[src/rtl/i2s_receiver_pkg.sv]
// Shared types and constants for the I2S receive path.
package i2s_pkg;

    localparam int I2S_SAMPLE_WIDTH = 16;
    localparam int I2S_MIN_BCLK_DIV = 6;

    typedef enum logic [1:0] {
        WAIT_SYNC,
        SKIP,
        SHIFT,
        HOLD
    } i2s_state_t;

endpackage

[src/rtl/i2s_receiver_if.sv]
// Codec-side serial lines plus the deserialised sample outputs of the I2S receiver.
interface i2s_receiver_if #(
    parameter int SAMPLE_WIDTH = i2s_pkg::I2S_SAMPLE_WIDTH
);
    logic                    bclk;
    logic                    lrclk;
    logic                    sdata;
    logic [SAMPLE_WIDTH-1:0] left_sample;
    logic [SAMPLE_WIDTH-1:0] right_sample;
    logic [SAMPLE_WIDTH-1:0] mono_sample;
    logic                    sample_valid;
    logic                    frame_error;

    modport master (
        output bclk, lrclk, sdata,
        input  left_sample, right_sample, mono_sample, sample_valid, frame_error
    );

    modport slave (
        input  bclk, lrclk, sdata,
        output left_sample, right_sample, mono_sample, sample_valid, frame_error
    );
endinterface

[src/rtl/i2s_receiver_sync_edge_detect.sv]
// Multi-stage synchroniser for an asynchronous level with a registered one-cycle rise tick.
module sync_edge_detect #(
    parameter int SYNC_STAGES = 2
) (
    input  logic i_clk,
    input  logic i_rst,
    input  logic i_async,
    output logic o_rise
);
    logic [SYNC_STAGES-1:0] r_sync;
    logic                   r_prev;
    logic                   r_rise;

    always_ff @(posedge i_clk or posedge i_rst) begin
        if (i_rst) begin
            r_sync <= '0;
            r_prev <= 1'b0;
            r_rise <= 1'b0;
        end else begin
            r_sync <= {r_sync[SYNC_STAGES-2:0], i_async};
            r_prev <= r_sync[SYNC_STAGES-1];
            r_rise <= r_sync[SYNC_STAGES-1] & ~r_prev;
        end
    end

    assign o_rise = r_rise;
endmodule

[src/rtl/i2s_receiver.sv]
// Slave I2S receiver: oversamples BCLK/LRCLK/SDATA and emits 16-bit stereo pairs.
// Optional I2S_RX_MONO_SUM_EN adds a registered (L+R)>>>1 mono output.
module i2s_receiver
    import i2s_pkg::*;
#(
    parameter int SAMPLE_WIDTH = I2S_SAMPLE_WIDTH,
    parameter int SYNC_STAGES  = 2
) (
    input  logic          CLOCK_50,
    input  logic          reset,
    i2s_receiver_if.slave bus
);
    localparam int            CW       = (SAMPLE_WIDTH > 1) ? $clog2(SAMPLE_WIDTH) : 1;
    localparam logic [CW-1:0] LAST_BIT = CW'(SAMPLE_WIDTH - 1);

    i2s_state_t              r_state;
    i2s_state_t              w_state_next;
    logic [SYNC_STAGES-1:0]  r_lrclk_sync;
    logic [SYNC_STAGES-1:0]  r_sdata_sync;
    logic                    w_bclk_rise;
    logic                    w_lrclk_s;
    logic                    w_sdata_s;
    logic                    w_lr_edge;
    logic                    w_latch;
    logic                    w_short;
    logic                    w_emit_pair;
    logic                    r_lrclk_prev;
    logic                    r_lr_seen;
    logic                    r_left_valid;
    logic                    r_sample_valid;
    logic                    r_frame_error;
    logic [CW-1:0]           r_bit_cnt;
    logic [SAMPLE_WIDTH-2:0] r_shift;
    logic [SAMPLE_WIDTH-1:0] w_word;
    logic [SAMPLE_WIDTH-1:0] r_left_hold;
    logic [SAMPLE_WIDTH-1:0] r_left;
    logic [SAMPLE_WIDTH-1:0] r_right;

    sync_edge_detect #(.SYNC_STAGES(SYNC_STAGES)) u_bclk_sync (
        .i_clk   (CLOCK_50),
        .i_rst   (reset),
        .i_async (bus.bclk),
        .o_rise  (w_bclk_rise)
    );

    always_ff @(posedge CLOCK_50 or posedge reset) begin
        if (reset) begin
            r_lrclk_sync <= '0;
            r_sdata_sync <= '0;
        end else begin
            r_lrclk_sync <= {r_lrclk_sync[SYNC_STAGES-2:0], bus.lrclk};
            r_sdata_sync <= {r_sdata_sync[SYNC_STAGES-2:0], bus.sdata};
        end
    end

    assign w_lrclk_s   = r_lrclk_sync[SYNC_STAGES-1];
    assign w_sdata_s   = r_sdata_sync[SYNC_STAGES-1];
    assign w_word      = {r_shift, w_sdata_s};
    assign w_emit_pair = w_latch && w_lrclk_s && r_left_valid;

    always_ff @(posedge CLOCK_50 or posedge reset) begin
        if (reset) r_state <= WAIT_SYNC;
        else       r_state <= w_state_next;
    end

    // The rise that reveals a new LRCLK level is the delay bit itself, so SKIP
    // only needs one clock to arm SHIFT before the MSB rise arrives.
    always_comb begin
        w_state_next = r_state;
        w_latch      = 1'b0;
        w_short      = 1'b0;
        w_lr_edge    = w_bclk_rise && r_lr_seen && (w_lrclk_s != r_lrclk_prev);
        case (r_state)
            WAIT_SYNC: if (w_lr_edge) w_state_next = SKIP;
            SKIP:      w_state_next = SHIFT;
            SHIFT: begin
                if (w_lr_edge) begin
                    w_short      = 1'b1;
                    w_state_next = SKIP;
                end else if (w_bclk_rise && (r_bit_cnt == LAST_BIT)) begin
                    w_latch      = 1'b1;
                    w_state_next = HOLD;
                end
            end
            HOLD:      if (w_lr_edge) w_state_next = SKIP;
            default:   w_state_next = WAIT_SYNC;
        endcase
    end

    always_ff @(posedge CLOCK_50 or posedge reset) begin
        if (reset) begin
            r_lrclk_prev   <= 1'b0;
            r_lr_seen      <= 1'b0;
            r_left_valid   <= 1'b0;
            r_sample_valid <= 1'b0;
            r_frame_error  <= 1'b0;
            r_bit_cnt      <= '0;
            r_shift        <= '0;
            r_left_hold    <= '0;
            r_left         <= '0;
            r_right        <= '0;
        end else begin
            r_sample_valid <= 1'b0;
            r_frame_error  <= 1'b0;
            if (w_bclk_rise) begin
                r_lrclk_prev <= w_lrclk_s;
                r_lr_seen    <= 1'b1;
            end
            if (r_state == SKIP) begin
                r_bit_cnt <= '0;
            end else if ((r_state == SHIFT) && w_bclk_rise && !w_short) begin
                r_shift   <= w_word[SAMPLE_WIDTH-2:0];
                r_bit_cnt <= r_bit_cnt + 1'b1;
            end
            if (w_short) begin
                r_frame_error <= 1'b1;
                r_left_valid  <= 1'b0;
            end
            if (w_latch && !w_lrclk_s) begin
                r_left_hold  <= w_word;
                r_left_valid <= 1'b1;
            end else if (w_latch) begin
                r_left_valid <= 1'b0;
            end
            if (w_emit_pair) begin
                r_left         <= r_left_hold;
                r_right        <= w_word;
                r_sample_valid <= 1'b1;
            end
        end
    end

    assign bus.left_sample  = r_left;
    assign bus.right_sample = r_right;
    assign bus.sample_valid = r_sample_valid;
    assign bus.frame_error  = r_frame_error;

`ifdef I2S_RX_MONO_SUM_EN
    logic [SAMPLE_WIDTH-1:0] r_mono;
    logic [SAMPLE_WIDTH-1:0] w_mono_next;

    assign w_mono_next = SAMPLE_WIDTH'(($signed({r_left_hold[SAMPLE_WIDTH-1], r_left_hold})
                                      + $signed({w_word[SAMPLE_WIDTH-1], w_word})) >>> 1);

    always_ff @(posedge CLOCK_50 or posedge reset) begin
        if (reset)            r_mono <= '0;
        else if (w_emit_pair) r_mono <= w_mono_next;
    end

    assign bus.mono_sample = r_mono;
`else
    assign bus.mono_sample = '0;
`endif
endmodule

[src/flat_wrapper.sv]
// flat-port wrapper written by rule: the top's interface ports become plain ports
module i2s_receiver_flat import i2s_pkg::*;
#(
    parameter int SAMPLE_WIDTH = I2S_SAMPLE_WIDTH,
    parameter int SYNC_STAGES  = 2
)
  (CLOCK_50, reset, bus_bclk, bus_lrclk, bus_sdata, bus_left_sample, bus_right_sample, bus_mono_sample, bus_sample_valid, bus_frame_error);
  i2s_receiver_if #(.SAMPLE_WIDTH(SAMPLE_WIDTH)) bus_i ();
  input  logic CLOCK_50;
  input  logic reset;
  input wire logic [$bits(bus_i.bclk)-1:0] bus_bclk;
  input wire logic [$bits(bus_i.lrclk)-1:0] bus_lrclk;
  input wire logic [$bits(bus_i.sdata)-1:0] bus_sdata;
  output wire logic [$bits(bus_i.left_sample)-1:0] bus_left_sample;
  output wire logic [$bits(bus_i.right_sample)-1:0] bus_right_sample;
  output wire logic [$bits(bus_i.mono_sample)-1:0] bus_mono_sample;
  output wire logic [$bits(bus_i.sample_valid)-1:0] bus_sample_valid;
  output wire logic [$bits(bus_i.frame_error)-1:0] bus_frame_error;
  assign bus_i.bclk = bus_bclk;
  assign bus_i.lrclk = bus_lrclk;
  assign bus_i.sdata = bus_sdata;
  assign bus_left_sample = bus_i.left_sample;
  assign bus_right_sample = bus_i.right_sample;
  assign bus_mono_sample = bus_i.mono_sample;
  assign bus_sample_valid = bus_i.sample_valid;
  assign bus_frame_error = bus_i.frame_error;
  i2s_receiver #(.SAMPLE_WIDTH(SAMPLE_WIDTH), .SYNC_STAGES(SYNC_STAGES)) u_core (.CLOCK_50(CLOCK_50), .reset(reset), .bus(bus_i));
endmodule
[config.mk]
export PLATFORM = asap7
export DESIGN_NAME = i2s_receiver_flat
export DESIGN_NICKNAME = d
export VERILOG_FILES = /design/src/rtl/i2s_receiver_pkg.sv /design/src/rtl/i2s_receiver_if.sv /design/src/rtl/i2s_receiver_sync_edge_detect.sv /design/src/rtl/i2s_receiver.sv /design/src/flat_wrapper.sv
export SDC_FILE = /design/constraint.sdc
export NUM_CORES = 1
export LEC_CHECK = 0
export ABC_AREA = 1
export BUFFER_PORTS_ARGS = -buffer_cell BUFx2_ASAP7_75t_R
export CORE_UTILIZATION = 60
export CORNER = BC
export CTS_BUF_LIST = BUFx2_ASAP7_75t_R BUFx4_ASAP7_75t_R BUFx8_ASAP7_75t_R
export DETAILED_ROUTE_END_ITERATION = 7
export GPL_TIMING_DRIVEN = 0
export PLACE_DENSITY = 0.83
export SLEW_MARGIN = 0
export SYNTH_ARGS = -nofsm -noshare
export SYNTH_HDL_FRONTEND = slang
export SYNTH_SLANG_ARGS = --single-unit
[constraint.sdc]
# times in ps, capacitances in fF
create_clock -name CLOCK_50 -period 546 [get_ports CLOCK_50]
set_input_delay 81.9 -clock CLOCK_50 [delete_from_list [all_inputs] [get_ports CLOCK_50]]
set_output_delay 81.9 -clock CLOCK_50 [all_outputs]
set_load 5 [all_outputs]
* After elaboration in Yosys (flattened, before gate mapping)
Cells that the tools add are included.
** Storage, ports and cells
- Bits in registers :: 82
- Input port bits :: 5
- Output and inout bits :: 50
- Logic and storage cells :: 59
** Operators by class
- $add $sub $neg :: 1
- Equality and inequality tests :: 7
- Multiplexer cells :: 16
- Bitwise logic cells :: 3
- Reduce and logical (&&, ||, !) cells :: 16
** Operators by type and width (number)
- 1-bit two-way mux :: 10
- 1-bit logical AND :: 8
- 4-bit two-way mux :: 2
- 2-bit two-way mux :: 3
- 2-bit case mux with 3 select lines :: 1
- 4-bit by 1-bit adder with 4-bit output (second input constant) :: 1
- 2-bit == test (second input constant) :: 2
- 4-bit == test (second input constant) :: 1
- 2-bit AND reduction :: 2
- 3-bit by 1-bit inequality test with 1-bit output (second input constant) :: 1
- 3-bit nonzero test :: 1
- 2-bit by 1-bit == test with 1-bit output (second input constant) :: 1
- 1-bit zero test :: 2
- 2-bit zero test :: 1
- 2-bit by 1-bit inequality test with 1-bit output (second input constant) :: 1
- 1-bit inverter :: 2
- 2-bit nonzero test :: 1
- 2-bit OR reduction :: 1
- 1-bit AND :: 1
- 1-bit inequality test :: 1

* Longest topological paths before layout
- Depth in word-level cells :: 8
- Depth in mapped cells :: 9
- Mapped depth without buffers :: 7

* Cells and area by module
Synthesis repeated with hierarchy kept, for this count alone.
** Unflattened totals
- Cells, all modules :: 419
- Area total of the unflattened synthesis :: 64.721 sq um
** By module, submodules not included
- i2s_receiver :: times used 1, cells each 408, area an instance 62.767 sq um, sequential area each 29.568 sq um
- sync_edge_detect :: times used 1, cells each 11, area an instance 1.954 sq um, sequential area each 1.516 sq um

* Worst setup path after synthesis
OpenSTA, ideal clock, no wires.
- Kind :: reg-to-reg
- Start point :: register u_core.r_state[1]
- End point :: register u_core.r_left[15] (netlist: u_core.bus.left_sample[15])
- Setup time :: 15.0 ps
- Arrival :: 168.2 ps
- Data required time :: 531.0 ps
- Slack :: 362.8 ps
- Cell stages (with the launch flop) :: 9
- Buffers on the path :: 2
- Clock period less this slack :: 183.2 ps
- Cells stage by stage :: DFFASRHQNx1 -> NOR2x1 -> INVx1 -> AOI21x1 -> NAND2x2 -> BUFx6f -> BUFx12f -> OAI21x1 -> NAND2x2
** On the way
- Word-level cells in the longest chain between the ends :: 4
** Ends and longest elaborated chain
- from (decl) :: line i2s_receiver.sv:16 : i2s_state_t r_state;
- from (signal assigned) :: line i2s_receiver.sv:63 : else r_state <= w_state_next;
- 2-bit == test :: line i2s_receiver.sv:73 : case (r_state)
- 1-bit two-way mux :: line i2s_receiver.sv:73
- 1-bit logical AND (2 in series) :: line i2s_receiver.sv:59 : assign w_emit_pair = w_latch && w_lrclk_s && r_left_valid;
- to (signal assigned) :: line i2s_receiver.sv:126 : r_left <= r_left_hold;
- to (decl) :: line i2s_receiver.sv:36 : logic [SAMPLE_WIDTH-1:0] r_left;
Every way passes these cells.
A chain may end at the register's enable or synchronous reset.

* Worst setup path after layout
- Start point :: register u_core.r_right[7] (netlist: u_core.bus.right_sample[7])
- End point :: output port bus_right_sample[7]
** RTL lines
- from (decl) :: line i2s_receiver.sv:37 : logic [SAMPLE_WIDTH-1:0] r_right;
- from (signal assigned) :: line i2s_receiver.sv:127 : r_right <= w_word;
- to (decl) :: line flat_wrapper.sv:15 : output wire logic [$bits(bus_i.right_sample)-1:0] bus_right_sample;
No word-level cell between the ends.

==> metrics.txt <==
clk root buf=BUFx2; Final Critical Period=210 ps; clock sink count=82; Port Buf Inserts=38; Max Root-Sink Buffers=2; critical path type=reg -> out; Placer Congestion=0.533; Synth warnings=1; Seq cells post-synth=82; Leakage=36.9 nW; Pwr Density=5180 nW/um^2; Initial Util=61.3%; CP Capture Type=output port; M2 wire length=341 um; CTS resizes=0; sequential power share=44.7%; # H-tree levels=3; Total GRT Usage=8.54%; main combinational cell family by area after synthesis=simple AND/OR/NAND/NOR gates; worst hold path class=reg -> reg; Syn Area/Cell=0.153 um^2; later-pin clock latency in the skew report=48 ps; final setup violation count=0; CTS Buf Count=9; Synth Cell Area=65.2 um^2; die area=154 um^2; vias per cell=5.75; first-pass GRT wire length=1670 um; Clock power frac=29.3%; ratio of final minimum period to clock period=38.5%; status=finished clean; Slew HR=79.6%; worst setup path start=u_core.bus.right_sample[7]; Seq/Total Area, Yosys=47.7%; Int Power=233 uW; fmax=4750 MHz; maximum vdd drop=0.00201 V; vias in the first global route=3683; Total Power=395 uW; Slew Viols, Final=0; vias=3755; Placement Rows=38; Setup TNS Final=0 ps; Post-synth ARST share=100%; Min-Delay Startpoint=u_core.u_bclk_sync.r_sync[0]; Synth cell types=25; total core area=106 um^2; WL/cell=1.53 um; worst slew pin tran=65.2 ps; Ports=55; Reg-to-Reg Start=u_core.r_state[1]; # nets final=577; Layout Cells excl Fill=653; most frequent cells in the layout=DFFASRHQNx1, TIEHIx1, INVx1; Post-Syn Instances=425; die span in y=12.4 um; Reg clk slew, reported paths=29 ps; Compound-Gate Fraction of Synth Area=13.8%; clock skew=4.42 ps; post-route ant nets=0; P&R area growth vs syn=17.0%; worst-path fanout max=2; critical path arrival=128 ps; Req. time, crit path=464 ps; Hold Buf Count CTS=0; combinational fraction of design power=26.0%; post-synthesis simple-gate area fraction=25.7%; WL final=1000 um; M4 routed WL=94 um; xor/xnor cell area share of the yosys netlist=0.492%; ys flop type=DFFASRHQNx1; switching power total=162 uW; DR iter-0 viols=101; max-cap violations=0; RSZ-0062 raised after global routing=no; ant diodes=0; number of detailed-route iterations in the first pass=3; grt ovf=0; M3 WL post-DR=535 um; Setup Buffers After CTS=0; fin util=71.7%; share of cells above drive strength 1=20.6%; switch share=41.0%; placed cells=637; startpoint types=register; largest net degree at the start of global routing=38; adder-cell share of the synthesized area=0%; CTS tree=done; DRC viols=0; Die X=12.4 um; Detailed Place HPWL=791 um; Hold Fails Final Rpt=0
==> per-stage QoR <==
stage	area [um^2]	setup WS, ps	hold slack [ps]
3_3_place_gp	74.4	267	30.9
3_5_place_dp	75.0	349	31.4
6_report	76.3	336	29.0
5_1_grt	76.3	330	26.2
4_1_cts	76.3	335	29.3
2_1_floorplan	69.4	316	30.8
==> cell families (layout without fill, tap and decap cells) <==
kind of cell / after synthesis / count (layout)
compound gates: 78 / 78
xor+xnor: 2 / 2
flops: 82 / 82
simple gates: 140 / 140
buf+inv: 121 / 177
other cells: 2 / 98
==> cell type report <==
class / count / area [um^2]
Timing Repair Buffer: 40 / 3.41
Multi-Input combinational cell: 220 / 26.1
Sequential cell: 82 / 31.1
Clock inverter: 2 / 0.146
Tap cell: 76 / 2.22
Clock buffer: 14 / 1.12
Tie cell: 98 / 4.29
Inverter: 82 / 3.66
Buffer: 39 / 4.27
Fill cell: 559 / 30.1
==> per-layer routing <==
| layer | share of wire (%) | GRT usage, % | up-vias |
|---|---|---|---|
| M7 | 0 | 0 | - |
| M6 | 0 | 0 | 0 |
| M5 | 2.9 | 2.45 | 0 |
| M4 | 9.4 | 3.16 | 31 |
| M3 | 53 | 18.4 | 177 |
| M2 | 34 | 17.8 | 2067 |
| M1 | - | - | 1480 |
==> critical path, cell delays in order, from the launching register on <==
cell	delay, ps
DFFASRHQNx1	45
INVx1	13
BUFx2	22
==> state kept, by name (all words and copies together), names as in the netlist <==
| name | count |
|---|---|
| u_core.bus.frame_error | 1 |
| u_core.bus.left_sample | 16 |
| u_core.bus.right_sample | 16 |
| u_core.bus.sample_valid | 1 |
| u_core.r_bit_cnt | 4 |
| u_core.r_left_hold | 16 |
| u_core.r_left_valid | 1 |
| u_core.r_lr_seen | 1 |
| u_core.r_lrclk_prev | 1 |
| u_core.r_lrclk_sync | 2 |
| u_core.r_sdata_sync | 2 |
| u_core.r_shift | 15 |
| u_core.r_state | 2 |
| u_core.u_bclk_sync.o_rise | 1 |
| u_core.u_bclk_sync.r_prev | 1 |
| u_core.u_bclk_sync.r_sync | 2 |
==> power groups by stage <==
stage               Clock (mW)  Combinational, mW  Sequential, mW
floorplan                    0             0.0914           0.180
global placement             0             0.0984           0.181
detailed placement           0              0.102           0.181
CTS                      0.117              0.102           0.177
global route             0.124              0.108           0.177
finish                   0.115              0.103           0.177
==> worst paths after layout <==
check	slack, ps	depth (start not counted)	to
max	336	2	bus_right_sample[7]
min	29	1	u_core.u_bclk_sync.r_sync[1]
max reg2reg	343	8	u_core.bus.left_sample[8]
min reg2reg	29	1	u_core.u_bclk_sync.r_sync[1]
max in group asynchronous	436	4	u_core.r_left_hold[13]
min in group asynchronous	37	2	u_core.u_bclk_sync.r_prev
==> Yosys cell counts, drive strengths merged, types with 2 or more instances <==
library cell / instances / area [um^2]
DFFASRHQN: 82 / 31.1
INV: 82 / 3.65
NAND2: 74 / 7.12
OAI21: 71 / 8.28
NAND3: 49 / 7.99
BUF: 39 / 4.27
NOR2: 13 / 1.31
AO21: 4 / 0.350
AND2: 2 / 0.175
AND3: 2 / 0.175
AOI21: 2 / 0.233
(Power assumes the default switching activity.)
